## config.mk

```make
export PLATFORM = ihp-sg13g2
export DESIGN_NAME = multdiv_issue
export DESIGN_NICKNAME = d
export VERILOG_FILES = /design/src/rtl/multdiv_issue.sv
export SDC_FILE = /design/constraint.sdc
export NUM_CORES = 1
export LEC_CHECK = 0
export BUFFER_PORTS_ARGS = -buffer_cell sg13g2_buf_2
export CORE_ASPECT_RATIO = 1.1
export CORE_MARGIN = 20
export CORE_UTILIZATION = 48
export DETAILED_ROUTE_END_ITERATION = 12
export GPL_TIMING_DRIVEN = 0
export PLACE_DENSITY = 0.81
export SLEW_MARGIN = 20
export SYNTH_ARGS = -nofsm -noshare
export SYNTH_HDL_FRONTEND = slang
export SYNTH_SLANG_ARGS = --single-unit
```

## constraint.sdc

```tcl
create_clock -name clock -period 3.1 [get_ports clock]
set_input_delay 0.155 -clock clock [delete_from_list [all_inputs] [get_ports clock]]
set_output_delay 0.155 -clock clock [all_outputs]
set_load 0.05 [all_outputs]
```

## src/rtl/multdiv_issue.sv

```systemverilog
// Issue/stall controller between the execute stage and the iterative mult/div unit.
// Optional stall-cycle performance counter is enabled by defining MULTDIV_PERF_EN.
module multdiv_issue #(
  parameter int WIDTH          = 32,
  parameter int RD_W           = 5,
  parameter int TIMEOUT_CYCLES = 40,
  parameter int CNT_W          = 6
) (
  input  logic             clock,
  input  logic             ctrl_reset,
  input  logic             issue_valid,
  input  logic             issue_is_div,
  input  logic [WIDTH-1:0] issue_opA,
  input  logic [WIDTH-1:0] issue_opB,
  input  logic [RD_W-1:0]  issue_rd,
  output logic             ctrl_MULT,
  output logic             ctrl_DIV,
  output logic [WIDTH-1:0] data_operandA,
  output logic [WIDTH-1:0] data_operandB,
  input  logic [WIDTH-1:0] data_result,
  input  logic             data_exception,
  input  logic             data_resultRDY,
  output logic             stall,
  output logic             wb_valid,
  output logic [RD_W-1:0]  wb_rd,
  output logic [WIDTH-1:0] wb_data,
  output logic             wb_exception,
  output logic [31:0]      perf_stall_cycles
);

  typedef enum logic [1:0] {S_IDLE, S_START, S_WAIT, S_DONE} state_t;

  localparam logic [CNT_W-1:0] TIMEOUT_LAST = CNT_W'(TIMEOUT_CYCLES - 1);

  state_t           state;
  logic [CNT_W-1:0] wait_cnt;
  logic [RD_W-1:0]  rd_q;
  logic             is_div_q;

  always_ff @(posedge clock or posedge ctrl_reset) begin
    if (ctrl_reset) begin
      state         <= S_IDLE;
      wait_cnt      <= '0;
      rd_q          <= '0;
      is_div_q      <= 1'b0;
      data_operandA <= '0;
      data_operandB <= '0;
      wb_valid      <= 1'b0;
      wb_rd         <= '0;
      wb_data       <= '0;
      wb_exception  <= 1'b0;
    end else begin
      // NOTE: non-blocking assignments throughout so every register samples pre-edge values.
      wb_valid <= 1'b0;
      unique case (state)
        S_IDLE: begin
          if (issue_valid) begin
            data_operandA <= issue_opA;
            data_operandB <= issue_opB;
            rd_q          <= issue_rd;
            is_div_q      <= issue_is_div;
            state         <= S_START;
          end
        end
        S_START: begin
          // Any resultRDY seen here belongs to the previous operation.
          wait_cnt <= '0;
          state    <= S_WAIT;
        end
        S_WAIT: begin
          wait_cnt <= wait_cnt + CNT_W'(1);
          if (data_resultRDY) begin
            wb_data      <= data_result;
            wb_exception <= data_exception;
            wb_rd        <= rd_q;
            wb_valid     <= 1'b1;
            state        <= S_DONE;
          end else if (wait_cnt == TIMEOUT_LAST) begin
            wb_data      <= '0;
            wb_exception <= 1'b1;
            wb_rd        <= rd_q;
            wb_valid     <= 1'b1;
            state        <= S_DONE;
          end
        end
        S_DONE: state <= S_IDLE;
        default: state <= S_IDLE;
      endcase
    end
  end

  // Start pulses decode directly from registered state, so they are glitch-free and exclusive.
  assign ctrl_DIV  = (state == S_START) &&  is_div_q;
  assign ctrl_MULT = (state == S_START) && !is_div_q;

  // Gated by reset so an in-flight stall drops the instant reset is asserted.
  assign stall = !ctrl_reset &&
                 ((state == S_IDLE)  ? issue_valid :
                  (state == S_START) || (state == S_WAIT));

`ifdef MULTDIV_PERF_EN
  logic [31:0] perf_q;

  always_ff @(posedge clock or posedge ctrl_reset) begin
    if (ctrl_reset) begin
      perf_q <= '0;
    end else if (stall && (perf_q != 32'hFFFF_FFFF)) begin
      perf_q <= perf_q + 32'd1;
    end
  end

  assign perf_stall_cycles = perf_q;
`else
  assign perf_stall_cycles = 32'd0;
`endif

endmodule

```

==> results of run 1 <==
==> state kept, by name, indices dropped and copies added (netlist names) <==
register	count
data_operandA	32
data_operandB	32
wb_data	32
wait_cnt	6
rd_q	5
wb_rd	5
state	2
is_div_q	1
wb_exception	1
wb_valid	1
==> through the flow <==
step	setup slack (ps)	instances
2_1_floorplan	732	426
3_3_place_gp	52.1	638
3_5_place_dp	1440	679
4_1_cts	1190	842
5_1_grt	1010	842
6_report	1190	842
==> cell type report <==
type,count,area (um2)
Tie cell,32,232
Fill cell,566,3660
Clock buffer,49,856
Sequential cell,117,5730
Inverter,38,207
Multi-Input combinational cell,186,2370
Timing Repair Buffer,356,3900
Clock inverter,11,59.9
Buffer,53,486
==> worst min path at each step <==
stage / to / slack [ps] / depth (start not counted)
4_1_cts: data_operandA[30] / 60 / 4
3_5_place_dp: wb_data[23] / 280 / 2
3_3_place_gp: wb_data[11] / 270 / 2
5_1_grt: wb_valid / 60 / 3
2_1_floorplan: wb_data[25] / 270 / 2
6_report: wb_valid / 70 / 3
==> routing by layer <==
metal | GRT usage | vias up
Metal1 | - | 2246
Metal2 | 0.311 | 2252
Metal3 | 0.160 | 135
Metal4 | 0.00763 | 0
Metal5 | 0 | -
==> power by group through the flow <==
stage               combinational [mW]  sequential (mW)  clock [mW]
global route                      2.89             3.36        1.32
global placement                  2.55             3.28           0
CTS                               2.72             3.28        1.24
floorplan                        0.765             4.31           0
finish                            2.75             3.31        1.25
detailed placement                2.63             3.29           0
==> Yosys cell counts, drive strengths merged <==
cell type,number,area [um2]
dfrbpq,117,5730
mux2,75,1360
buf,53,486
o21ai,41,372
inv,38,207
nand3,34,308
nand2,8,65.3
a21oi,5,45.4
nor2,5,36.3
nor2b,5,49.0
nor3,5,45.4
and2,2,18.1
a21o,1,12.7
nand2b,1,9.07
nand4,1,10.9
nor4,1,10.9
or2,1,9.07
or4,1,14.5
tielo,1,7.26
==> worst register-to-register path: cells and delay by family, from the launching register on <==
kind	cells	stage delay, ps
buf+inv	6	1060
flops	1	170
mux	1	250
simple gates	2	160
==> cells by family (layout without fill, tap and decap cells) <==
logic type,Yosys count,after routing,synth area share
muxes,75,75,0.155
DFF,117,117,0.651
buffers and inverters,91,507,0.0788
other,1,32,0.000825
and+or+nand+nor,64,64,0.0656
AOI/OAI and AO/OA,47,47,0.0489
==> cell usage in the layout, fill, tap and decap left out <==
| cell type | synthesis | layout |
|---|---|---|
| or2_1 | 1 | 1 |
| nand4_1 | 1 | 1 |
| nand2_1 | 6 | 6 |
| nor2b_2 | 1 | 1 |
| nor2b_1 | 4 | 4 |
| tielo | 1 | 32 |
| buf_2 | 4 | 216 |
| dlygate4sd3_1 | 0 | 103 |
| nand3_1 | 34 | 34 |
| nor2_1 | 5 | 5 |
| mux2_1 | 75 | 75 |
| nor4_1 | 1 | 1 |
| a21o_1 | 1 | 1 |
| buf_1 | 36 | 77 |
| nand2_2 | 2 | 2 |
| buf_4 | 13 | 46 |
| buf_8 | 0 | 16 |
| and2_1 | 2 | 2 |
| a21oi_1 | 5 | 5 |
| dfrbpq_1 | 117 | 117 |
| nand2b_1 | 1 | 1 |
| nor3_1 | 5 | 5 |
| inv_1 | 38 | 49 |
| or4_1 | 1 | 1 |
| o21ai_1 | 41 | 41 |
==> key figures, run 1 <==
Outcome
  • Outcome: finished with violations
  • Failing checks: max-fanout violations

Final layout
  • Area Overhead vs Synth: 57.3%
  • Final nets: 940
  • Share of cells above drive strength 1: 0.334
  • Core Util, Final: 0.791
  • N_diodes: 0
  • Final instance area: approximately 14,000 um2

Timing
  • Worst slew pin tran: 298 ps
  • F_max: 524 MHz
  • RSZ-0062 raised after global routing: no
  • Slew Viols, Final: 0
  • Crit path time final: roughly 1900 ps
  • Max-fanout violation count: 1
  • Setup TNS: 0 ps
  • Final Hold Fails: 0
  • Worst rel slew slack: 0.881
  • Post-route clock period utilization: 0.616
  • Clock Skew: 10.4 ps
  • Final-report setup violation count: 0
  • Minimum hold slack: 67.6 ps

Placed design
  • Gpl congestion: between 0.6 and 0.7
  • I/O Buffers: approximately 210
  • Hpwl dp: ~18 mm
  • Placed cell area: 11,200 um2

Global routing
  • Largest net degree at the start of global routing: 17
  • Initial antenna violation count: 0
  • Vias in the first global route: 4,938
  • Overflow left after global routing: 0
  • GRT Util Overall: 0.115
  • First-pass GRT wire length: 38.7 mm

Route
  • Vias: about 4,600
  • Post-route ant nets: 0
  • Wire length per cell: 31.6 um
  • Uppermost routed layer: Metal4
  • Avg Vias per Cell: 5.50
  • Routed WL: 26.6 mm
  • Initial DRC count: 269
  • Metal4 routed WL: ~1.0 mm
  • Routed Metal3 length: 10.7 mm
  • # DRC: 0
  • Pre-antenna DRT Iters: 4
  • Wl on Metal2: 14.8 mm

Worst setup path
  • Worst endpoint data arrival time: roughly 1800 ps
  • Crit. path cell count: 9
  • CP max FO: 8
  • RR Startpoint: state[1]
  • WP data required: approximately 3000 ps
  • WP buf/inv: 6
  • Worst R2R End: data_operandA[26]
  • WS Path Type: flip-flop to primary output
  • Crit-path cells: buf_4 -> buf_1 -> nor2_1 -> nand2_1 -> buf_2 -> buf_1 -> buf_4 -> a21oi_1 -> buf_2
  • CP max stage cell: buf_1
  • Reg2reg path depth: 9
  • CP endpoint: stall
  • R2R setup slack: about 1400 ps
  • Crit-path max cell delay: about 270 ps
  • Crit path max-delay family: buffers and inverters
  • Worst Setup Start Kind: flip-flop
  • Worst setup startpoint: state[1]
  • Crit path capture type: primary output

Power and ir drop
  • Combinational share of power: 0.377
  • Internal power: 4.76 mW
  • Power per cell area: between 500 and 600 nW/um2
  • Reg power frac: 0.453
  • Switching Share: 0.348
  • Maximum VDD drop: a little under 6 mV
  • Pleak: 387 nW
  • Psw: between 2 and 3 mW
  • Final Total Pwr: 7.30 mW
  • Clock power frac: 0.171

Min path
  • Hold WC Path Type: input pin to flip-flop
  • HP Start: data_resultRDY

CTS
  • Number of instances resized during post-cts repair: 0
  • CTS Buf Count: 49
  • Clock latency on the worst-skew pair: 430 ps
  • H-tree depth: 5
  • Hold buffers post-CTS: 103
  • Number of setup buffers added after CTS: 0
  • Clock-pin slew on the worst setup and hold paths: 30 ps
  • CTS tree: built
  • Longest Clk Path Bufs: 3
  • CTS sink count: 117
  • CTS root buf: buf_4

Floorplan
  • Initial core utilization: 0.503
  • Height of the chip: 182 um
  • DIE WIDTH: 169 um
  • Number of cell rows: 36
  • Ports: 245
  • Core Area: around 18,000 um2
  • Die Area: 30,800 um2
  • Tap cell count: 0

Synthesis
  • Yosys Warn Count: 1
  • Netlist Area Pre-Place: 8800 um2
  • Cells after Synth: approximately 400
  • Sequential area share after synthesis: 0.651
  • Post-Syn Area per Cell: 22.3 um2
  • Number of synthesized register bits: 117
  • Distinct cells, synth: 23

Job
  • Maxcap violations: 0
No activity file was read; power rests on OpenSTA's default activity.
==> inputs of run 2 (changes only) <==
- ABC_AREA: default -> 1
- CORE_UTILIZATION: 48 -> 44
- PLACE_DENSITY: 0.81 -> 0.78
- clock period: 3.1 -> 1.6 ns (I/O delays scaled with it)
==> run 2 against run 1 <==
Compared with the run above: the run still ends with max-fanout violations unresolved; largest cell class unchanged; clock skew fell by 4.5 ps; critical path type unchanged; global-route usage fell by 1.6 points; worst hold slack got worse by 43 ps; synthesized cell count did not move; combinational power rose by 97%; cell count fell by 0.59%; utilization fell by 6.0 points; critical path depth fell by 2.
==> key figures, run 2 <==
Min path
  • Hold WC Path Type: input pin to flip-flop
  • Hold path depth: 4 (+1)
  • Hold path endpoint: wb_exception
  • HP Start: data_exception

Floorplan
  • Height of the chip: 190 um (+4.5%)
  • Die Area: 33,600 um2 (+9.1%)
  • DIE WIDTH: 177 um (+4.4%)
  • Number of cell rows: 39 (+8.3%)
  • Initial core utilization: 0.449 (-0.0534)
  • Tap cell count: 0 (unchanged)
  • Core Area: 20,100 um2 (+15%)
  • Ports: 245 (unchanged)

Timing
  • Worst rel slew slack: 0.886 (+0.00493)
  • RSZ-0062 raised after global routing: no
  • F_max: 711 MHz
  • Minimum hold slack: 24.9 ps (-42.6 ps)
  • Fin worst setup slack: 194 ps (-997 ps)
  • Clock Skew: 5.92 ps (-4.46 ps)
  • Worst slew pin tran: 286 ps (-12.4 ps)
  • Setup TNS: 0 ps (unchanged)
  • Max-fanout violation count: 1 (unchanged)
  • Crit path time final: 1410 ps
  • Slew Viols, Final: 0 (unchanged)
  • Post-route clock period utilization: 0.878
  • Final Hold Fails: 0 (unchanged)
  • Final-report setup violation count: 0 (unchanged)

Worst setup path
  • Crit path capture type: primary output
  • Worst endpoint data arrival time: 1330 ps (-420 ps)
  • CP max FO: 8 (unchanged)
  • Worst R2R End: wb_data[29]
  • Reg2reg path depth: 9 (unchanged)
  • WS Path Type: flip-flop to primary output
  • Worst Setup Start Kind: flip-flop
  • R2R setup slack: 240 ps (-1110 ps)
  • RR Startpoint: state[1]
  • WP data required: 1520 ps (-1420 ps)

Power and ir drop
  • Reg power frac: 0.403 (-0.050)
  • Maximum VDD drop: 17.0 mV (+190%)
  • Final Total Pwr: 16.0 mW (+120%)
  • Switching Share: 0.321 (-0.0267)
  • Pleak: 513 nW (+33%)
  • Power per cell area: 1090 nW/um2 (+110%)
  • Clock power frac: 0.258 (+0.087)
  • Internal power: 10.8 mW (+130%)
  • Combinational share of power: 0.339 (-0.038)
  • Psw: 5.13 mW (+100%)

CTS
  • Clock-pin slew on the worst setup and hold paths: 20 ps (about the same)
  • CTS root buf: buf_8
  • Longest Clk Path Bufs: 3 (unchanged)
  • CTS sink count: 117 (unchanged)
  • H-tree depth: 5 (unchanged)
  • CTS tree: built
  • Clock latency on the worst-skew pair: 360 ps (-70 ps)
  • CTS Buf Count: 49 (unchanged)

Job
  • Maxcap violations: 0 (unchanged)

Final layout
  • Footprint of the multi-input gates: 2710 um2 (+15%)
  • N_diodes: 0 (unchanged)
  • Share of cells above drive strength 1: 0.438 (+0.105)
  • Most frequent cells in the layout: buf_2 (214), dfrbpq_1 (117), dlygate4sd3_1 (103)
  • Most common cell after layout, fill and taps aside: buf_2
  • Top Registers: data_operandA x32, data_operandB x32, wb_data x32
  • Final Non-Filler Cells: 837 (-0.59%)
  • Final instance area: 14,700 um2 (+6.1%)
  • Area Overhead vs Synth: 62.7%
  • Flip-flop and latch area: 5730 um2 (unchanged)
  • Fillcell total: 770 (+36%)
  • Core Util, Final: 0.731 (-0.0600)
  • Final nets: 935 (-0.53%)

Synthesis
  • Cells after Synth: 395 (unchanged)
  • Yosys top cell by area: dfrbpq_1
  • Top flip-flop cell by instance count after synthesis: dfrbpq_1
  • Top-count cell post-synth: dfrbpq_1
  • Post-Syn Area per Cell: 22.9 um2 (+2.6%)
  • Netlist Area Pre-Place: 9030 um2 (+2.6%)
  • Number of synthesized register bits: 117 (unchanged)
  • Distinct cells, synth: 20 (-13%)
  • Post-synth top cells: dfrbpq_1 (117), nand2_2 (83), mux2_1 (70)
  • Sequential area share after synthesis: 0.635 (-0.0165)
  • Area contributors post-synth: dfrbpq_1 (63%), mux2_1 (14%), nand2_2 (10%)
  • Share of the synthesized area in the top cell type: 0.635 (-0.0165)
  • Yosys Warn Count: 1 (unchanged)

Route
  • Routed WL: 24.9 mm (-6.4%)
  • Pre-antenna DRT Iters: 5 (+1)
  • Wl on Metal2: 14.2 mm (-4.4%)
  • Initial DRC count: 201 (-25%)
  • Routed Metal3 length: 10.0 mm (-6.1%)
  • Wire length per cell: 29.7 um (-5.8%)
  • Vias: 4,286 (-7.5%)
  • Metal4 routed WL: 639 um (-38%)
  • Avg Vias per Cell: 5.12 (-6.9%)
  • # DRC: 0 (unchanged)
  • Post-route ant nets: 0 (unchanged)

Placed design
  • Gpl congestion: 0.617 (+1.6%)
  • Hpwl dp: 16.8 mm (-4.8%)
  • Placed insts: 674 (-0.74%)
  • Post-place setup slack: 217 ps (-1220 ps)
  • I/O Buffers: 212 (unchanged)
  • Placed cell area: 11,400 um2 (+1.7%)

Global routing
  • First-pass GRT wire length: 36.2 mm (-6.5%)
  • Overflow left after global routing: 0 (unchanged)
  • Vias in the first global route: 4,616 (-6.5%)
  • Largest net degree at the start of global routing: 17 (unchanged)
  • GRT Util Overall: 0.0988 (-0.0163)
  • Initial antenna violation count: 0 (unchanged)

Outcome
  • Failing checks: max-fanout violations
  • Outcome: finished with violations
run 2: changes by cell type after synthesis, sizes merged, moves of 5 or more:
| cell | delta |
|---|---|
| o21ai | -40 |
| buf | -5 |
| nor2 | +5 |
| mux2 | -5 |
| nand2 | +111 |
| inv | -28 |
| nand3 | -26 |
run 2: power by group through the flow:
stage / combinational [mW] / clock (mW) / sequential, mW
floorplan: 1.68 / 0 / 8.38
global placement: 5.07 / 0 / 6.41
finish: 5.41 / 4.12 / 6.44
detailed placement: 5.22 / 0 / 6.43
CTS: 5.37 / 4.14 / 6.43
global route: 5.68 / 4.31 / 6.55
run 2: area by class of cell:
class	instances	area share
Buffer	48	0.0356
Clock buffer	49	0.102
Clock inverter	11	0.00408
Inverter	10	0.00383
Multi-Input combinational cell	219	0.185
Sequential cell	117	0.390
Tie cell	32	0.0158
Timing Repair Buffer	351	0.263
run 2: cells by family (layout without fill, tap and decap cells):
group	after synthesis	after routing	synth area share
AO/OA/AOI/OAI	6	6	0.00623
buffers and inverters	58	469	0.0639
flip-flops	117	117	0.635
multiplexers	70	70	0.141
other	1	32	0.000804
AND/OR/NAND/NOR	143	143	0.154
run 2: critical path, cell delays in order (launching register included):
cell      delay, ps
dfrbpq_1        180
inv_1            50
nor2_2           80
buf_4           120
buf_1           170
nor2_1          100
a21oi_1         100
buf_2           170
run 2: worst max path at each step:
stage | startpoint | end | cells past startpoint
after floorplan | ctrl_reset | data_operandA[0] | 1
after global placement | ctrl_reset | data_operandA[6] | 2
after detailed placement | state[0] | data_operandA[17] | 7
after CTS | state[0] | stall | 7
after global routing | state[1] | stall | 7
final | state[1] | stall | 7
run 2: what timing repair did:
item | 4_1_cts | 5_1_grt
endpoints found under the hold margin | 103 | 0
setup buffers | 0 | 0
endpoints found under the setup margin | 0 | 1
gates resized for setup | 0 | 1
hold buffers | 103 | 0
run 2: layer usage:
| layer | GRT usage | share of wire |
|---|---|---|
| Metal2 | 0.266 | 0.57 |
| Metal3 | 0.142 | 0.40 |
| Metal4 | 0.00311 | 0.026 |
| Metal5 | 0 | 0 |
==> inputs of run 3 (changes only) <==
- CORE_UTILIZATION: 44 -> 52
- PLACE_DENSITY: 0.78 -> 0.87
- clock period: 1.6 -> 1.8 ns (I/O delays scaled with it)
==> run 3 against run 2 <==
Compared with the run above: the flow still finishes with violations (max-fanout violations); global-route usage up 3.1 points; sequential share of layout area is 1.7 points higher; clock power shrank 46%; via count increased by 8.7%; power down 19%; die area down 12%; worst hold slack better by 94 ps; setup slack better by 31 ps; utilization rose by 12 points; flip-flop and latch count is the same; routed wire length rose by 14%; register-to-register slack better by 130 ps; critical endpoint unchanged; highest routed layer unchanged.
==> key figures, run 3 (synthesis gave the netlist of run 2 again) <==
Worst setup path
  • Reg2reg path depth: 9 (unchanged)
  • Crit-path most repeated cell: buf_2
  • Worst R2R End: wb_data[31]
  • R2R setup slack: 370 ps (+130 ps)
  • WP data required: 1710 ps (+190 ps)
  • WS Path Type: flip-flop to primary output
  • CP max FO: 8 (unchanged)
  • WP buf/inv: 5 (+1)
  • Worst Setup Start Kind: flip-flop
  • Crit path max-delay family: buffers and inverters
  • Crit-path max cell delay: 200 ps (+20 ps)
  • CP max stage cell: buf_1
  • Crit-path cells: inv_1 -> nand3_1 -> buf_2 -> buf_1 -> buf_4 -> a21oi_1 -> buf_2
  • RR Startpoint: state[1]
  • Crit path capture type: primary output
  • Worst endpoint data arrival time: 1480 ps (+150 ps)

Floorplan
  • Die Area: 29,500 um2 (-12%)
  • Ports: 245 (unchanged)
  • Initial core utilization: 0.545 (+0.0955)
  • Number of cell rows: 35 (-10%)
  • Core Area: 16,600 um2 (-18%)
  • Height of the chip: 178 um (-6.3%)
  • Tap cell count: 0 (unchanged)
  • DIE WIDTH: 166 um (-6.2%)

Power and ir drop
  • Psw: 4.60 mW (-10%)
  • Internal power: 8.32 mW (-23%)
  • Maximum VDD drop: 20.9 mV (+23%)
  • Switching Share: 0.356 (+0.0346)
  • Combinational share of power: 0.382 (+0.043)
  • Clock power frac: 0.171 (-0.087)
  • Pleak: 327 nW (-36%)
  • Power per cell area: 917 nW/um2 (-16%)
  • Final Total Pwr: 12.9 mW (-19%)
  • Reg power frac: 0.446 (+0.043)

Min path
  • HP Start: issue_valid
  • Hold path depth: 5 (+1)
  • Hold path endpoint: rd_q[2]
  • Hold WC Path Type: input pin to flip-flop

Placed design
  • Gpl congestion: 0.615 (-0.39%)
  • Post-place setup slack: 430 ps (+213 ps)
  • I/O Buffers: 212 (unchanged)
  • Hpwl dp: 17.0 mm (+0.80%)

Timing
  • Fin worst setup slack: 225 ps (+31.0 ps)
  • Max-fanout violation count: 1 (unchanged)
  • Worst rel slew slack: 0.888 (+0.00178)
  • Setup TNS: 0 ps (unchanged)
  • Final Hold Fails: 0 (unchanged)
  • Crit path time final: 1570 ps
  • Worst slew pin tran: 281 ps (-4.46 ps)
  • Clock Skew: 13.4 ps (+7.47 ps)
  • F_max: 635 MHz
  • Post-route clock period utilization: 0.875
  • RSZ-0062 raised after global routing: no
  • Slew Viols, Final: 0 (unchanged)
  • Minimum hold slack: 119 ps (+94.0 ps)
  • Final-report setup violation count: 0 (unchanged)

Final layout
  • Final nets: 938 (+0.32%)
  • N_diodes: 0 (unchanged)
  • Top Registers: data_operandA x32, data_operandB x32, wb_data x32
  • Area Overhead vs Synth: 55.9%
  • Core Util, Final: 0.849 (+0.119)
  • Most frequent cells in the layout: buf_2 (213), dfrbpq_1 (117), dlygate4sd3_1 (105)
  • Fillcell total: 453 (-41%)
  • Footprint of the multi-input gates: 2710 um2 (unchanged)
  • Most common cell after layout, fill and taps aside: buf_2
  • Flip-flop and latch area: 5730 um2 (unchanged)
  • Share of cells above drive strength 1: 0.436 (-0.00276)

Route
  • Wl on Metal2: 16.8 mm (+18%)
  • Routed WL: 28.5 mm (+14%)
  • Wire length per cell: 33.9 um (+14%)
  • Vias: 4,659 (+8.7%)
  • # DRC: 0 (unchanged)
  • Post-route ant nets: 0 (unchanged)
  • Initial DRC count: 292 (+45%)
  • Pre-antenna DRT Iters: 4 (-1)
  • Avg Vias per Cell: 5.55 (+8.3%)
  • Metal4 routed WL: 834 um (+31%)
  • Routed Metal3 length: 10.8 mm (+7.8%)

Global routing
  • Overflow left after global routing: 0 (unchanged)
  • Vias in the first global route: 4,903 (+6.2%)
  • Initial antenna violation count: 0 (unchanged)
  • First-pass GRT wire length: 41.7 mm (+15%)
  • GRT Util Overall: 0.130 (+0.0314)
  • Largest net degree at the start of global routing: 17 (unchanged)

Job
  • Maxcap violations: 0 (unchanged)

CTS
  • CTS Buf Count: 49 (unchanged)
  • Clock-pin slew on the worst setup and hold paths: 40 ps (+20 ps)
  • CTS root buf: buf_4
  • Clock latency on the worst-skew pair: 430 ps (+70 ps)
  • H-tree depth: 5 (unchanged)
  • CTS sink count: 117 (unchanged)
  • CTS tree: built
  • Longest Clk Path Bufs: 3 (unchanged)
  • Number of setup buffers added after CTS: 0 (unchanged)

Outcome
  • Outcome: finished with violations
  • Failing checks: max-fanout violations
[run 3: cell count changes in the layout (fill, tap and decap cells not counted)]
cell / delta
buf_1: +2
buf_16: -16
buf_2: -1
buf_4: +33
buf_8: -17
dlygate4sd3_1: +2
[run 3: area by class of cell]
cell class,count,share of cell area
Buffer,48,0.0371
Tie cell,32,0.0165
Clock inverter,11,0.00425
Inverter,10,0.00400
Timing Repair Buffer,354,0.277
Multi-Input combinational cell,219,0.193
Sequential cell,117,0.407
Clock buffer,49,0.0608
[run 3: power groups by stage]
| stage | logic [mW] | clock network, mW | registers (mW) |
|---|---|---|---|
| after floorplan | 1.50 | 0 | 7.45 |
| after global placement | 4.50 | 0 | 5.69 |
| after detailed placement | 4.65 | 0 | 5.71 |
| after CTS | 4.79 | 2.15 | 5.70 |
| after global routing | 5.16 | 2.34 | 5.84 |
| final | 4.94 | 2.21 | 5.76 |
[run 3: repair_timing]
item / 4_1_cts / 5_1_grt
hold endpoints to repair: 103 / 0
hold buffers: 105 / 0
gates resized for setup: 0 / 0
[run 3: metal layers]
metal,GRT usage,share of wire
Metal2,0.375,0.59
Metal3,0.171,0.38
Metal4,0.00329,0.029
Metal5,0,0
[run 3: per-stage QoR]
stage               cells  area [um2]
finish                840       14100
CTS                   840       14100
global placement      638       11200
detailed placement    675       11400
floorplan             426        9260
global route          840       14100
[run 3: worst register-to-register path, stage delays in order, from the launching register on]
cell	delay [ps]
dfrbpq_1	190
inv_1	50
nor2_2	80
buf_4	120
buf_1	180
nand2_2	200
buf_8	130
buf_1	210
nand2_2	100
nand2_2	50
[run 3: how the worst max path moves through the flow]
| stage | startpoint | end | slack [ps] | depth (start not counted) |
|---|---|---|---|---|
| final | state[0] | stall | 230 | 7 |
| after global routing | state[0] | stall | 130 | 7 |
| after CTS | state[1] | stall | 240 | 7 |
| after detailed placement | state[1] | data_operandA[7] | 430 | 7 |
| after global placement | ctrl_reset | data_operandB[26] | 80 | 2 |
| after floorplan | ctrl_reset | data_operandA[0] | 480 | 1 |
